<file path="config.mk">
export PLATFORM = ihp-sg13g2
export DESIGN_NAME = sbase_seq_sched
export DESIGN_NICKNAME = d
export VERILOG_FILES = /design/src/rtl/sbase_seq_pkg.sv /design/src/rtl/sbase_rr_arb.sv /design/src/rtl/sbase_seq_sched.sv
export SDC_FILE = /design/constraint.sdc
export NUM_CORES = 1
export LEC_CHECK = 0
export BUFFER_PORTS_ARGS = -buffer_cell sg13g2_buf_2
export CAP_MARGIN = 5
export CORE_MARGIN = 30
export CORE_UTILIZATION = 30
export CTS_CLUSTER_SIZE = 4
export DETAILED_ROUTE_END_ITERATION = 8
export GPL_TIMING_DRIVEN = 0
export PLACE_DENSITY = 0.48
export SYNTH_ARGS = -nofsm -noshare
export SYNTH_HDL_FRONTEND = slang
export SYNTH_SLANG_ARGS = --single-unit
</file>
<file path="constraint.sdc">
create_clock -name CLK -period 1.05 [get_ports CLK]
set_clock_uncertainty 0.15 [all_clocks]
set_input_delay 0 -clock CLK [delete_from_list [all_inputs] [get_ports CLK]]
set_output_delay 0 -clock CLK [all_outputs]
set_load 0.01 [all_outputs]
</file>
<file path="src/rtl/sbase_seq_pkg.sv">
// sbase_seq_pkg: shared FSM state type, phase count and pointer-width helper
// for the four-phase sequencer and its round-robin arbiter.
package sbase_seq_pkg;

    localparam int NPHASE = 4;

    typedef enum logic [1:0] {
        ST_IDLE = 2'd0,
        ST_RUN  = 2'd1,
        ST_DONE = 2'd2
    } seq_state_e;

    // Width of a requester index; never narrower than one bit.
    function automatic int ptrWidth(input int nreq);
        return (nreq > 1) ? $clog2(nreq) : 1;
    endfunction

endpackage

</file>
<file path="src/rtl/sbase_rr_arb.sv">
// sbase_rr_arb: combinational round-robin pick. The search starts one past
// the pointer and wraps at NREQ-1; the first asserted request wins.
module sbase_rr_arb
    import sbase_seq_pkg::*;
#(
    parameter int NREQ = 4,
    parameter int PW   = ptrWidth(NREQ)
) (
    input  logic [NREQ-1:0] req_i,
    input  logic [PW-1:0]   ptr_i,
    output logic [NREQ-1:0] gnt_o,
    output logic            valid_o
);

    logic [PW-1:0] scanIdx;

    // Walk the requesters in rotated order and grant the first one found.
    always_comb begin
        gnt_o   = '0;
        valid_o = 1'b0;
        scanIdx = '0;
        for (int i = 1; i <= NREQ; i++) begin
            scanIdx = PW'((int'(ptr_i) + i) % NREQ);
            if (!valid_o && req_i[scanIdx]) begin
                gnt_o[scanIdx] = 1'b1;
                valid_o        = 1'b1;
            end
        end
    end

endmodule

</file>
<file path="src/rtl/sbase_seq_sched.sv">
// sbase_seq_sched: shares a four-phase sequencer between NREQ requesters.
// A granted requester owns the sequencer from phase 0 through the DONE cycle;
// STEP (qualified by RDY_IN) walks the phases. All outputs are registered.
// Optional feature: define SBASE_SEQ_TIMEOUT_EN to abort a run that sits in
// one phase for TIMEOUT cycles (ERR pulse, no DONE, pointer moves past the
// aborted requester). Without it ERR is tied low and runs wait indefinitely.
module sbase_seq_sched
    import sbase_seq_pkg::*;
#(
    parameter int NREQ    = 4,
    parameter int TIMEOUT = 255
) (
    input  logic              CLK,
    input  logic              R_N,
    input  logic [NREQ-1:0]   REQ,
    input  logic              STEP,
    input  logic              RDY_IN,
    output logic [NREQ-1:0]   GNT,
    output logic              RDY,
    output logic [NPHASE-1:0] STATE,
    output logic [NPHASE-1:0] POUT,
    output logic              DONE,
    output logic              ERR
);

    localparam int         PW        = ptrWidth(NREQ);
    localparam logic [1:0] LastPhase = 2'(NPHASE - 1);

    seq_state_e        state_q, state_d;
    logic [1:0]        phase_q, phase_d;
    logic [NREQ-1:0]   gnt_q, gnt_d;
    logic [PW-1:0]     ptr_q, ptr_d;
    logic              rdy_q, rdy_d;
    logic [NPHASE-1:0] stOut_q, stOut_d;
    logic [NPHASE-1:0] pout_q, pout_d;
    logic              done_q, done_d;

    logic [NREQ-1:0]   arbGnt;
    logic              arbValid;
    logic [PW-1:0]     ownerIdx;
    logic              advance;

`ifdef SBASE_SEQ_TIMEOUT_EN
    localparam int CW = $clog2(TIMEOUT + 1);

    logic [CW-1:0] cnt_q, cnt_d;
    logic          err_q, err_d;
    logic          expired;

    // cnt_q counts cycles already spent in the phase, so the last allowed
    // cycle is the one where it reads TIMEOUT-1.
    assign expired = (cnt_q == CW'(TIMEOUT - 1));
    assign ERR     = err_q;
`else
    localparam int unusedTimeout = TIMEOUT;

    assign ERR = 1'b0;
`endif

    assign advance = STEP && RDY_IN;

    sbase_rr_arb #(
        .NREQ (NREQ),
        .PW   (PW)
    ) u_arb (
        .req_i   (REQ),
        .ptr_i   (ptr_q),
        .gnt_o   (arbGnt),
        .valid_o (arbValid)
    );

    // Index of the current owner, used to park the pointer when the run ends.
    always_comb begin
        ownerIdx = '0;
        for (int i = 0; i < NREQ; i++) begin
            if (gnt_q[i]) begin
                ownerIdx = PW'(i);
            end
        end
    end

    // Next-state and next registered-output values for the sequencer FSM.
    always_comb begin
        state_d = state_q;
        phase_d = phase_q;
        gnt_d   = gnt_q;
        ptr_d   = ptr_q;
        rdy_d   = rdy_q;
        stOut_d = stOut_q;
        pout_d  = '0;
        done_d  = 1'b0;
`ifdef SBASE_SEQ_TIMEOUT_EN
        cnt_d   = cnt_q;
        err_d   = 1'b0;
`endif
        unique case (state_q)
            ST_IDLE: begin
                rdy_d   = 1'b1;
                gnt_d   = '0;
                stOut_d = '0;
                phase_d = 2'd0;
                if (RDY_IN && arbValid) begin
                    state_d = ST_RUN;
                    gnt_d   = arbGnt;
                    rdy_d   = 1'b0;
                    stOut_d = NPHASE'(1);
                    pout_d  = NPHASE'(1);
`ifdef SBASE_SEQ_TIMEOUT_EN
                    cnt_d   = '0;
`endif
                end
            end
            ST_RUN: begin
                if (advance) begin
                    if (phase_q == LastPhase) begin
                        state_d = ST_DONE;
                        stOut_d = '0;
                        done_d  = 1'b1;
                    end else begin
                        phase_d = phase_q + 2'd1;
                        stOut_d = NPHASE'(1) << phase_d;
                        pout_d  = NPHASE'(1) << phase_d;
                    end
`ifdef SBASE_SEQ_TIMEOUT_EN
                    cnt_d = '0;
                end else if (expired) begin
                    state_d = ST_IDLE;
                    phase_d = 2'd0;
                    gnt_d   = '0;
                    stOut_d = '0;
                    rdy_d   = 1'b1;
                    err_d   = 1'b1;
                    ptr_d   = ownerIdx;
                end else begin
                    cnt_d = cnt_q + CW'(1);
`endif
                end
            end
            ST_DONE: begin
                state_d = ST_IDLE;
                phase_d = 2'd0;
                gnt_d   = '0;
                rdy_d   = 1'b1;
                ptr_d   = ownerIdx;
            end
            default: begin
                state_d = ST_IDLE;
                phase_d = 2'd0;
                gnt_d   = '0;
                stOut_d = '0;
                rdy_d   = 1'b1;
            end
        endcase
    end

    // State and output registers; a low R_N returns everything to idle.
    always_ff @(posedge CLK) begin
        if (!R_N) begin
            state_q <= ST_IDLE;
            phase_q <= 2'd0;
            gnt_q   <= '0;
            ptr_q   <= PW'(NREQ - 1);
            rdy_q   <= 1'b1;
            stOut_q <= '0;
            pout_q  <= '0;
            done_q  <= 1'b0;
`ifdef SBASE_SEQ_TIMEOUT_EN
            cnt_q   <= '0;
            err_q   <= 1'b0;
`endif
        end else begin
            state_q <= state_d;
            phase_q <= phase_d;
            gnt_q   <= gnt_d;
            ptr_q   <= ptr_d;
            rdy_q   <= rdy_d;
            stOut_q <= stOut_d;
            pout_q  <= pout_d;
            done_q  <= done_d;
`ifdef SBASE_SEQ_TIMEOUT_EN
            cnt_q   <= cnt_d;
            err_q   <= err_d;
`endif
        end
    end

    assign GNT   = gnt_q;
    assign RDY   = rdy_q;
    assign STATE = stOut_q;
    assign POUT  = pout_q;
    assign DONE  = done_q;

endmodule

</file>
<file path="ihp-sg13g2_excerpts/config.mk">
# From ihp-sg13g2/config.mk (excerpt)
# A value set with ?= is a default, which the design's own settings replace.
export DONT_USE_CELLS += \
sg13g2_lgcp_1 \
sg13g2_sighold \
sg13g2_slgcp_1 \
sg13g2_dfrbp_2
export IO_PLACER_V ?= Metal2
export IO_PLACER_H ?= Metal3
export MIN_ROUTING_LAYER    ?= Metal2
export MAX_ROUTING_LAYER    ?= Metal5
</file>
<file path="ihp-sg13g2_excerpts/tech.lef">
# From ihp-sg13g2/lef/sg13g2_tech.lef (excerpt)
LAYER Metal1
  TYPE ROUTING ;
  DIRECTION HORIZONTAL ;
  PITCH 0.42 ;
  WIDTH 0.16 ;
END Metal1
LAYER Metal2
  TYPE ROUTING ;
  DIRECTION VERTICAL ;
  PITCH 0.48 ;
  WIDTH 0.20 ;
END Metal2
LAYER Metal3
  TYPE ROUTING ;
  DIRECTION HORIZONTAL ;
  PITCH 0.42 ;
  WIDTH 0.20 ;
END Metal3
LAYER Metal4
  TYPE ROUTING ;
  DIRECTION VERTICAL ;
  PITCH 0.48 ;
  WIDTH 0.20 ;
END Metal4
LAYER Metal5
  TYPE ROUTING ;
  DIRECTION HORIZONTAL ;
  PITCH 0.42 ;
  WIDTH 0.20 ;
END Metal5
# From ihp-sg13g2/lef/sg13g2_stdcell.lef (excerpt)
SITE CoreSite
  CLASS CORE ;
  SIZE 0.48 BY 3.78 ;
END CoreSite
</file>
<file path="ihp-sg13g2_excerpts/setRC.tcl">
# From ihp-sg13g2/setRC.tcl (excerpt)
# kohm/um and pF/um, for estimates until the routed wires are extracted.
set_layer_rc -layer Metal2 -resistance 2.53519E-03 -capacitance 1.69121E-04
set_layer_rc -layer Metal3 -resistance 1.54329E-03 -capacitance 1.82832E-04
set_layer_rc -layer Metal4 -resistance 6.31424E-04 -capacitance 1.66454E-04
set_layer_rc -layer Metal5 -resistance 6.84051E-04 -capacitance 8.57431E-05
set_wire_rc -signal -resistance 2.07259E-03 -capacitance 1.73072E-04
set_wire_rc -clock -resistance 2.48603E-03 -capacitance 1.44812E-04
</file>
<file path="ihp-sg13g2_excerpts/cells.lib">
/* An excerpt, not the whole library; the values are those that the flow read. Cells: for some kinds
   of gate, the type with the most instances after synthesis (run 1). It also covers part of the
   worst setup path after layout (run 1). Some of that path's arcs have their delay table, with only
   the index points near the path's slews and loads. The other tables are samples, cut to their
   first index points. Other cells, attributes and tables are omitted. */
/* ihp-sg13g2/lib/sg13g2_stdcell_typ_1p20V_25C.lib */
library (sg13g2_stdcell_typ_1p20V_25C) {
  delay_model : table_lookup;
  capacitive_load_unit (1,pf);
  leakage_power_unit : "1pW";
  time_unit : "1ns";
  voltage_unit : "1V";
  nom_temperature : 25;
  nom_voltage : 1.2;
  operating_conditions (sg13g2_stdcell_typ_1p20V_25C) {
    process : 1;
    temperature : 25;
    voltage : 1.2;
  }
  power_lut_template (POWER_7x7ds1) {
    variable_1 : input_transition_time;
    variable_2 : total_output_net_capacitance;
  }
  lu_table_template (TIMING_DELAY_7x7ds1) {
    variable_1 : input_net_transition;
    variable_2 : total_output_net_capacitance;
  }
  power_lut_template (passive_POWER_7x1ds1) {
    variable_1 : input_transition_time;
  }
  cell (sg13g2_a21oi_1) {
    area : 9.072;
    cell_leakage_power : 114.477;
    pin (Y) {
      direction : "output";
      function : "!((A1*A2)+B1)";
      max_capacitance : 0.3;
      timing () {
        related_pin : "A2";
        timing_sense : negative_unate;
        timing_type : combinational;
        cell_fall (TIMING_DELAY_7x7ds1) {
          index_1 ("0.0186, 0.0966");
          index_2 ("0.001, 0.0234");
          values ( \
            "0.0437264, 0.138243", \
            "0.0725252, 0.175583" \
          );
        }
      }
    }
    pin (A1) {
      direction : "input";
      capacitance : 0.00301392;
    }
    pin (A2) {
      direction : "input";
      capacitance : 0.00304949;
    }
    pin (B1) {
      direction : "input";
      capacitance : 0.00287829;
    }
  }
  cell (sg13g2_buf_2) {
    area : 9.072;
    pin (X) {
      direction : "output";
      function : "A";
      max_capacitance : 0.6;
      timing () {
        related_pin : "A";
        timing_sense : positive_unate;
        timing_type : combinational;
        cell_rise (TIMING_DELAY_7x7ds1) {
          index_1 ("0.0186, 0.0966");
          index_2 ("0.001, 0.0468");
          values ( \
            "0.0560683, 0.126202", \
            "0.0935084, 0.164723" \
          );
        }
      }
    }
    pin (A) {
      direction : "input";
      capacitance : 0.00261926;
    }
  }
  cell (sg13g2_dfrbpq_1) {
    area : 48.9888;
    cell_leakage_power : 510.516;
    pin (Q) {
      direction : "output";
      function : "IQ";
      max_capacitance : 0.3;
    }
    pin (CLK) {
      direction : "input";
      capacitance : 0.00276968;
      internal_power () {
        rise_power (passive_POWER_7x1ds1) {
          index_1 ("0.0186, 0.0966");
          values ( \
            "0.0110468, 0.0106605" \
          );
        }
      }
    }
    pin (D) {
      direction : "input";
      capacitance : 0.00141962;
    }
    pin (RESET_B) {
      direction : "input";
      capacitance : 0.00508666;
    }
    ff (IQ,IQN) {
      clear : "RESET_B'";
      clocked_on : "CLK";
      next_state : "D";
    }
  }
  cell (sg13g2_dlygate4sd3_1) {
    area : 16.3296;
    pin (X) {
      direction : "output";
      function : "A";
      max_capacitance : 0.3;
      timing () {
        related_pin : "A";
        timing_sense : positive_unate;
        timing_type : combinational;
        cell_rise (TIMING_DELAY_7x7ds1) {
          index_1 ("0.0186, 0.0966");
          index_2 ("0.001, 0.0234");
          values ( \
            "0.345051, 0.422955", \
            "0.385669, 0.463611" \
          );
        }
        cell_fall (TIMING_DELAY_7x7ds1) {
          index_1 ("0.0186, 0.0966");
          index_2 ("0.001, 0.0234");
          values ( \
            "0.35893, 0.437052", \
            "0.402075, 0.480173" \
          );
        }
      }
    }
    pin (A) {
      direction : "input";
      capacitance : 0.00150175;
    }
  }
  cell (sg13g2_inv_1) {
    area : 5.4432;
    cell_leakage_power : 63.0032;
    pin (Y) {
      direction : "output";
      function : "!(A)";
      max_capacitance : 0.3;
    }
    pin (A) {
      direction : "input";
      capacitance : 0.00286745;
    }
  }
  cell (sg13g2_nand2_1) {
    area : 7.2576;
    cell_leakage_power : 81.2456;
    pin (Y) {
      direction : "output";
      function : "!(A*B)";
      max_capacitance : 0.3;
    }
    pin (A) {
      direction : "input";
      capacitance : 0.00288593;
    }
    pin (B) {
      direction : "input";
      capacitance : 0.00297812;
    }
  }
  cell (sg13g2_nor3_1) {
    area : 9.072;
    pin (Y) {
      direction : "output";
      function : "!(A+B+C)";
      max_capacitance : 0.3;
      timing () {
        related_pin : "C";
        timing_sense : negative_unate;
        timing_type : combinational;
        cell_rise (TIMING_DELAY_7x7ds1) {
          index_1 ("0.0186, 0.0966");
          index_2 ("0.001, 0.0234");
          values ( \
            "0.05497, 0.255903", \
            "0.079928, 0.28532" \
          );
        }
      }
    }
    pin (A) {
      direction : "input";
      capacitance : 0.00301098;
    }
    pin (B) {
      direction : "input";
      capacitance : 0.00302226;
    }
    pin (C) {
      direction : "input";
      capacitance : 0.00289876;
    }
  }
  cell (sg13g2_o21ai_1) {
    area : 9.072;
    cell_leakage_power : 126.64;
    pin (Y) {
      direction : "output";
      function : "!((A1+A2)*B1)";
      max_capacitance : 0.3;
      internal_power () {
        related_pin : "B1";
        rise_power (POWER_7x7ds1) {
          index_1 ("0.0186, 0.0966, 0.174");
          index_2 ("0.001, 0.0234");
          values ( \
            "0.00172614, 0.00224959", \
            "0.00156982, 0.00200902", \
            "0.00172095, 0.00186158" \
          );
        }
      }
    }
    pin (A1) {
      direction : "input";
      capacitance : 0.00337155;
    }
    pin (A2) {
      direction : "input";
      capacitance : 0.0033406;
    }
    pin (B1) {
      direction : "input";
      capacitance : 0.00320963;
    }
  }
}
</file>
Yosys cells after proc, flatten, opt, wreduce, memory -nomap -nowiden
Cells that the tools add are included.
Word-level totals
  bits in registers: 20
  latch bits: 0
  RAM bits: 0
  ROM bits: 0
  input bits: 8
  output and inout bits: 15
  word-level logic and storage cells: 93
  memories kept: 0
Cells by class
  $add $sub $neg: 5
  multipliers: 0
  div/mod/pow operators: 0
  order comparisons: 8
  eq/ne operators: 6
  shift operators: 1
  mux-type cells: 42
  bitwise operators: 5
  reduce and logical (&&, ||, !) cells: 18
Operator list (number)
  4-bit 2-to-1 mux: 8
  1-bit 2-to-1 mux: 16
  4-bit case mux with 2 select lines: 2
  2-bit by 3-bit < comparator with 1-bit output (second input constant): 4
  4-bit bitwise OR: 3
  4-bit case mux with 3 select lines: 1
  2-bit 2-to-1 mux: 5
  1-bit logical AND: 9
  1-bit binary-select mux with 2-bit select: 4
  1-bit demux with 2-bit select: 4
  2-bit by 1-bit greater-or-equal comparator with 1-bit output (second input constant): 4
  2-bit by 1-bit adder with 2-bit output (second input constant): 3
  2-bit != test (second input constant): 3
  2-bit AND reduction: 3
  3-bit AND reduction: 2
  2-bit adder (second input constant): 2
  2-bit equality test (second input constant): 2
  2-bit case mux with 2 select lines: 1
  1-bit by 2-bit << shifter with 4-bit output (first input constant): 1
  1-bit logical NOT: 3
  2-bit by 1-bit equality test with 1-bit output (second input constant): 1
  2-bit logical NOT: 1
  1-bit inverter: 2
  1-bit case mux with 2 select lines: 1

Depth between registers and ports, before layout
Gate-level depths: netlist (run 1).
  depth after elaboration: 16
  depth in mapped cells: 5
  gate-level depth less buffers: 4

Cells and area by module
A second synthesis (run 1) with hierarchy kept.
Unflattened totals
  cell total of the unflattened synthesis: 107
  area total of the unflattened synthesis: 1718.2 um2
By module, submodules not included
  sbase_seq_sched: instances 1, cells each 82, area an instance 1513.2 um2, sequential area each 979.8 um2
  sbase_rr_arb: instances 1, cells each 25, area an instance 205.0 um2, sequential area each 0.0 um2

Least setup slack after synthesis (run 1)
No wires, ideal clock.
  path type: reg2reg
  start point: register state_q[0]
  end point: register pout_q[3] (netlist: POUT[3])
  setup time: 130 ps
  arrival time: 640 ps
  data required time: 770 ps
  slack: 130 ps
  cell stages (with the launch flop): 6
  path buffers: 1
  clock period less this slack: 920 ps
  cells stage by stage: dfrbpq_1 > nor2b_2 > and2_1 > buf_4 > nand2_2 > nor3_1
On the way
  word-level cells in the longest chain between the ends: 2
  elaborated cells on any way between the ends: 3
  classes of those cells: 1 x eq/ne; 1 x mux; 1 x reduce/logical
RTL lines
  start: declaration: RTL line sbase_seq_sched.sv:29  | seq_state_e state_q, state_d;
  start signal: assignment: RTL line sbase_seq_sched.sv:172  | state_q <= state_d;
  2-bit by 1-bit equality test with 1-bit output or 2-bit logical NOT (tied branches): RTL line sbase_seq_sched.sv:96  | unique case (state_q)
  4-bit case mux with 2 select lines *: RTL line sbase_seq_sched.sv:96
  end signal: assignment: RTL line sbase_seq_sched.sv:178  | pout_q <= pout_d;
  end: declaration: RTL line sbase_seq_sched.sv:35  | logic [NPHASE-1:0] pout_q, pout_d;
Every way passes the cells marked *; elsewhere a longest branch is shown, timed or not.
A chain may end at the register's enable or synchronous reset.

Worst setup path in the final report (run 1)
  start point: input STEP
  end point: register phase_q[0]
On the way
  word-level cells in the longest chain between the ends: 2
RTL lines
  start: declaration: RTL line sbase_seq_sched.sv:16  | input logic STEP,
  1-bit logical AND: RTL line sbase_seq_sched.sv:60  | assign advance = STEP && RDY_IN;
  2-bit AND reduction (no line)
  end signal: assignment: RTL line sbase_seq_sched.sv:173  | phase_q <= phase_d;
  end: declaration: RTL line sbase_seq_sched.sv:30  | logic [1:0] phase_q, phase_d;
No other way between the ends.

Use of the excerpt's cells after synthesis (run 1)
Cells by type
  dfrbpq_1: number 20, area of all instances 979.8 um2
  o21ai_1: number 11, area of all instances 99.8 um2
  nand2_1: number 9, area of all instances 65.3 um2
  inv_1: number 6, area of all instances 32.7 um2
  a21oi_1: number 5, area of all instances 45.4 um2
  nor3_1: number 5, area of all instances 45.4 um2
  types not in the excerpt (21): number 40, area of all instances 435.3 um2
  all cells: number 96, area of all instances 1703.6 um2

Cell delays on the worst setup path of the routed design (run 1)
With extracted wires. A load is pins plus wire; the timer also models wire resistance, so a delay can differ from the table's value at that load.
Launch
  path type: in2reg
  input arrival: 0.0000 ns
Arc by arc
  dlygate4sd3_1: timing arc A->X, transitions rise->rise, input wire delay 0.0000 ns, slew at the input 0.0001 ns, fanout 1, load 0.0037 pF, arc delay 0.3447 ns, output arrival 0.3447 ns
  buf_2: timing arc A->X, transitions rise->rise, input wire delay 0.0000 ns, slew at the input 0.0369 ns, fanout 4, load 0.0160 pF, arc delay 0.0879 ns, output arrival 0.4326 ns
  a21oi_1: timing arc A2->Y, transitions rise->fall, input wire delay 0.0001 ns, slew at the input 0.0433 ns, fanout 1, load 0.0025 pF, arc delay 0.0593 ns, output arrival 0.4920 ns
  dlygate4sd3_1: timing arc A->X, transitions fall->fall, input wire delay 0.0000 ns, slew at the input 0.0451 ns, fanout 1, load 0.0045 pF, arc delay 0.3859 ns, output arrival 0.8779 ns
  nor3_1: timing arc C->Y, transitions fall->rise, input wire delay 0.0000 ns, slew at the input 0.0411 ns, fanout 1, load 0.0019 pF, arc delay 0.0703 ns, output arrival 0.9482 ns
At the end point
  arrival time: 0.9482 ns
  data required time: 0.9609 ns
  slack: 0.0127 ns

==> run metrics, run 1 <==
via/cell ratio=5.166; Clock transition at path regs=0.04 ns; WL Metal4=31 µm; total wire length=3420 µm; hold_sp=RDY_IN; most common cell after layout, fill and taps aside=tiehi; Power Density=668.9 nW/µm²; All-Layer GR Usage=2.666%; clock share of power=22.6%; failing checks=hold timing; # Max-Cap Violations=0; worst slew pin tran=0.2026 ns; Switching Share=15.55%; WL Metal2=1888 µm; max-fanout violation count=0; vias in the first global route=826; setup TNS=0 ns; Final Cycle Share=98.79%; Critical Path Start Type=primary input; syn_area_per_cell=17.75 µm²; IR drop worst, VDD=2.801 mV; # rows=19; Final ANT Viol Nets=0; largest family of logic cells by synthesized area=simple AND/OR/NAND/NOR gates; total grt overflow=0; Synthesis Warnings=1; top cell type by total area after synthesis=dfrbpq_1; Root Buffer=buf_4; Setup CP Type=primary input to register; register area share after synthesis=57.51%; Synth Instances=96; Slew Viols, Final=0; Area Growth Syn to Fin=33.33%; die width=135.4 µm; P_int=1.283 mW; Port Buffers=20; Worst slew margin=91.92%; CTS tree=built; Core ar.=5378 µm²; register area=983.4 µm²; Starting Density=31.68%; fin util=42.24%; Switch Pwr=0.2362 mW; leakage power=203.2 nW; most frequent cells in the layout=20 x tiehi, 18 x dfrbpq_1, 17 x buf_2; fill count=344; HP Class=primary input to register; endpoints failing setup=0; CP endpoint kind=register; mapped cell area=1704 µm²; ranking of synthesized cells by area=dfrbpq_1 58%, o21ai_1 5.9%, nand2_1 3.8%, a21o_1 3.0%, a21oi_1 2.7%; fin nets=161; WL Metal3=1501 µm; DR WL/cell=22.65 µm; Tap Cells=0; status=finished with violations; total CTS buffers=5; simple-gate share of the synthesized area=21.94%; Antenna diodes=0; minimum setup slack among reg-to-reg paths=0.04 ns; Initial DRC Count=58; Worst setup startpoint=STEP; die height=135.4 µm; clk buf depth=2; fmax=964.0 MHz; Synth top area share=57.51%; Multi-input gate area=620.5 µm²; fin crit period=1.037 ns; Final WS setup=0.01267 ns; vias=780; Yosys cell types=27; complex-gate fraction of the synthesized area=14.26%; first drt pass iteration count=4; FF-to-FF Start=phase_q[0]; post-synthesis xor/xnor area fraction=0%; # H-tree levels=2; DIE AREA=18,320 µm²; crit-path max FO=4; I/O pin count=23; largest net degree at the start of global routing=9; first-pass GRT wire length=5140 µm; Yosys reg bits=20; Sink Count=20; Reg power frac=69.1%; RSZ-0062 raised after global routing=false; post-DP HPWL=2596 µm; number of antenna violations at the first check in global routing=0; hold slack=-0.07774 ns; post-synthesis mux area share=0%; worst path required time=0.96 ns; gp weighted congestion=0.4695; worst skew pair latency=0.19 ns; arrival time worst endpoint=0.95 ns; pre-CTS setup slack=0.01250 ns; share of cells above drive strength 1=21.85%; combinational power share=8.4%; CTS hold repair buffers=8; Remaining DRCs=0; Hold Vio Cnt, Final=9
[worst max-delay path: stages]
cell and delay, ns:
dlygate4sd3_1 0.34, buf_2 0.09, a21oi_1 0.06, dlygate4sd3_1 0.39, nor3_1 0.07
[final timing paths]
| path | cells after the start | endpoint |
|---|---|---|
| max reg2reg | 3 | phase_q[0] |
| min | 3 | GNT[1] |
| max | 5 | phase_q[0] |
| min reg2reg | 2 | RDY |
[sequential cells by signal, summed over array words and instances, names as in the netlist]
register and cells:
POUT 4, state_q 2, phase_q 2, STATE 4, RDY 1, DONE 1, GNT 4, ptr_q 2
[power groups by stage]
| stage | logic [mW] | registers, mW | clock network [mW] |
|---|---|---|---|
| final | 0.127 | 1.05 | 0.343 |
| after global routing | 0.140 | 1.05 | 0.387 |
| after CTS | 0.120 | 1.05 | 0.358 |
| after detailed placement | 0.101 | 1.06 | 0 |
| after global placement | 0.100 | 1.06 | 0 |
| after floorplan | 0.0594 | 1.06 | 0 |
[routing by layer]
metal   global-route usage [%]  share of wire (%)  vias up
Metal1                       -                  -      437
Metal2                   6.694                 55      337
Metal3                   4.243                 44        6
Metal4                       0               0.91        0
Metal5                       0                  0        -
[metrics by stage]
step / hold WS, ns / std cells / total power, mW / instance area, µm²
2_1_floorplan: -0.03773 / 115 / 1.121 / 1842
3_3_place_gp: 0.001679 / 135 / 1.160 / 2023
3_5_place_dp: 0.01261 / 136 / 1.162 / 2030
4_1_cts: -0.08235 / 149 / 1.526 / 2237
5_1_grt: -0.08164 / 151 / 1.576 / 2272
6_report: -0.07774 / 151 / 1.520 / 2272
[cells by family (layout without fill, tap and decap cells)]
group | after synthesis | after routing
simple gates | 40 | 40
compound gates | 24 | 24
flops | 20 | 20
buf+inv | 10 | 46
other cells | 2 | 21
[timing repair]
item | 4_1_cts | 5_1_grt
cloned | 0 | 0
endpoints found under the hold margin | 16 | 8
setup buffers | 0 | 4
resized for setup | 1 | 7
setup endpoints to repair | 2 | 10
pin swaps | 0 | 2
[cells in the mapped netlist]
cell type	instances
tiehi	1
a22oi_1	3
nand2_2	1
nor3_2	1
buf_1	1
nor2_1	5
a21o_1	4
nor4_1	1
nor2b_2	1
nor2_2	1
nand2_1	9
dfrbpq_1	20
tielo	1
and4_1	2
inv_1	6
a221oi_1	1
nand2b_1	3
o21ai_1	11
nor3_1	5
nand3_1	2
buf_4	2
a21oi_1	5
nand4_1	2
and2_1	2
buf_8	1
or4_1	1
nor2b_1	4
[layout make-up]
cell class	instances	area share, %
sequential	20	43.29
timing repair buffer	31	15.02
multi-input combinational	64	27.32
inverter	6	1.438
clock buffer	5	3.195
tie	21	6.709
buffer	4	3.035
No activity file was read; power rests on OpenSTA's default activity.
==> run 2: changes to the inputs <==
--- a/config.mk
+++ b/config.mk
@@ -7,6 +7,7 @@
 export LEC_CHECK = 0
 export BUFFER_PORTS_ARGS = -buffer_cell sg13g2_buf_2
 export CAP_MARGIN = 5
+export CORE_ASPECT_RATIO = 1.4
 export CORE_MARGIN = 30
 export CORE_UTILIZATION = 30
 export CTS_CLUSTER_SIZE = 4
@@ -16,3 +17,4 @@
 export SYNTH_ARGS = -nofsm -noshare
 export SYNTH_HDL_FRONTEND = slang
 export SYNTH_SLANG_ARGS = --single-unit
+export TNS_END_PERCENT = 5
==> constraint.sdc (replaced) <==
create_clock -name CLK -period 1.05 [get_ports CLK]
set_clock_uncertainty 0.15 [all_clocks]
set_input_delay 0.0525 -clock CLK [delete_from_list [all_inputs] [get_ports CLK]]
set_output_delay 0.0525 -clock CLK [all_outputs]
set_load 0.01 [all_outputs]
==> run metrics, run 2 (synthesis gave the netlist of run 1 again) <==
crit-path max FO=5 (was 4); Power Density=651.2 nW/µm² (was 668.9 nW/µm²); Slew Viols, Final=0 (unchanged); first-pass GRT wire length=5580 µm (was 5140 µm); via/cell ratio=5.129 (was 5.166); leakage power=208.4 nW (was 203.2 nW); hold slack=0.01074 ns (was -0.07774 ns); Initial DRC Count=46 (was 58); Final ANT Viol Nets=0 (unchanged); Critical Path Start Type=register (was primary input); status=finished, final reports clean (was finished with violations); setup TNS=0 ns (unchanged); combinational power share=8.7% (was 8.4%); total wire length=3534 µm (was 3420 µm); minimum setup slack among reg-to-reg paths=0.04 ns (about the same); All-Layer GR Usage=2.860% (was 2.666%); vias=795 (was 780); CP endpoint kind=register (unchanged); fin crit period=1.009 ns (was 1.037 ns); gp weighted congestion=0.4953 (was 0.4695); worst path required time=0.96 ns (about the same); largest net degree at the start of global routing=9 (unchanged); clk buf depth=2 (unchanged); Starting Density=30.93% (was 31.68%); fmax=991.2 MHz (was 964.0 MHz); I/O pin count=23 (unchanged); Tap Cells=0 (unchanged); Worst slew margin=93.48% (was 91.92%); endpoints failing setup=0 (unchanged); # placed instances=136 (unchanged); worst slew pin tran=0.1635 ns (was 0.2026 ns); CTS tree=built (unchanged); Clock transition at path regs=0.04 ns (about the same); final cell count without fillers=155 (was 151); DR WL/cell=22.80 µm (was 22.65 µm); worst skew pair latency=0.19 ns (about the same); IR drop worst, VDD=4.405 mV (was 2.801 mV); total CTS buffers=5 (unchanged); fin nets=165 (was 161); vias in the first global route=850 (was 826); die height=149.2 µm (was 135.4 µm); Switching Share=15.24% (was 15.55%); Port Buffers=20 (unchanged); Antenna diodes=0 (unchanged); Final Cycle Share=96.08% (was 98.79%); DIE AREA=18,450 µm² (was 18,320 µm²); Final Power=1.519 mW (was 1.520 mW); Hold Vio Cnt, Final=0 (was 9); clock share of power=22.1% (was 22.6%); Core ar.=5509 µm² (was 5378 µm²); Remaining DRCs=0 (unchanged); P_int=1.288 mW (was 1.283 mW); Setup CP Type=register to register (was primary input to register); # Max-Cap Violations=0 (unchanged); # rows=23 (was 19); post-DP HPWL=2694 µm (was 2596 µm); die width=123.7 µm (was 135.4 µm); first drt pass iteration count=4 (unchanged); Root Buffer=buf_4 (unchanged); Reg power frac=69.2% (was 69.1%); # H-tree levels=2 (unchanged); Area Growth Syn to Fin=36.95% (was 33.33%); total grt overflow=0 (unchanged); share of cells above drive strength 1=24.52% (was 21.85%); Sink Count=20 (unchanged); HP Class=primary input to register (unchanged); arrival time worst endpoint=0.92 ns (was 0.95 ns); most frequent cells in the layout=20 x tiehi, 20 x buf_2, 17 x dfrbpq_1 (was 20 x tiehi, 18 x dfrbpq_1, 17 x buf_2); Switch Pwr=0.2316 mW (was 0.2362 mW); number of antenna violations at the first check in global routing=0 (unchanged); max-fanout violation count=0 (unchanged)
==> run 2: cell count changes in the layout (fill, tap and decap cells not counted), sizes merged <==
| cell | previous run | this run |
|---|---|---|
| dlygate4sd2 | 2 | 0 |
| dlygate4sd3 | 6 | 12 |
==> run 2: path summary, 6_finish.rpt <==
path	startpoint	to	depth (start not counted)
worst max-delay path	phase_q[0]	phase_q[0]	3
worst min-delay path	RDY_IN	POUT[0]	3
worst max register to register	phase_q[0]	phase_q[0]	3
worst min register to register	GNT[0]	GNT[0]	2
==> run 2: layout make-up <==
| cell class | count | area [µm²] |
|---|---|---|
| fill | 351 | 3175 |
| sequential | 20 | 985.2 |
| multi-input combinational | 64 | 624.2 |
| timing repair buffer | 35 | 406.4 |
| tie | 21 | 152.4 |
| clock buffer | 5 | 72.58 |
| buffer | 4 | 59.88 |
| inverter | 6 | 32.66 |
==> run 2: critical path: stages, from the launching register on <==
cell and delay [ns]:
dfrbpq_2 0.21, a21oi_1 0.05, dlygate4sd3_1 0.39, nor3_1 0.08
==> run 2: power by group through the flow <==
stage,clock [mW],sequential (mW),combinational (mW)
6_report,0.336,1.05,0.133
5_1_grt,0.378,1.05,0.148
4_1_cts,0.352,1.05,0.131
3_5_place_dp,0,1.06,0.104
3_3_place_gp,0,1.06,0.103
2_1_floorplan,0,1.06,0.0594
==> run 2: repair_timing <==
| action | in CTS | in global routing |
|---|---|---|
| setup buffers | 0 | 2 |
| gates resized for setup | 0 | 5 |
| hold buffers | 12 | 0 |
| endpoints found under the hold margin | 12 | 0 |
| setup endpoints to repair | 0 | 7 |
==> run 2: through the flow <==
step,setup WS (ns),cell area (µm²),util [%]
after floorplan,0.1303,1842,-
after global placement,0.02925,2023,36.73
after detailed placement,0.02299,2030,36.86
after CTS,0.008655,2299,41.73
after global routing,-0.001932,2333,42.36
final,0.04113,2333,42.36
==> run 2: per-layer routing <==
layer,track usage [%],wire length (µm),vias up
Metal5,0,0,-
Metal2,8.155,2157,337
Metal4,0,34,0
Metal3,3.862,1343,13
Metal1,-,-,445
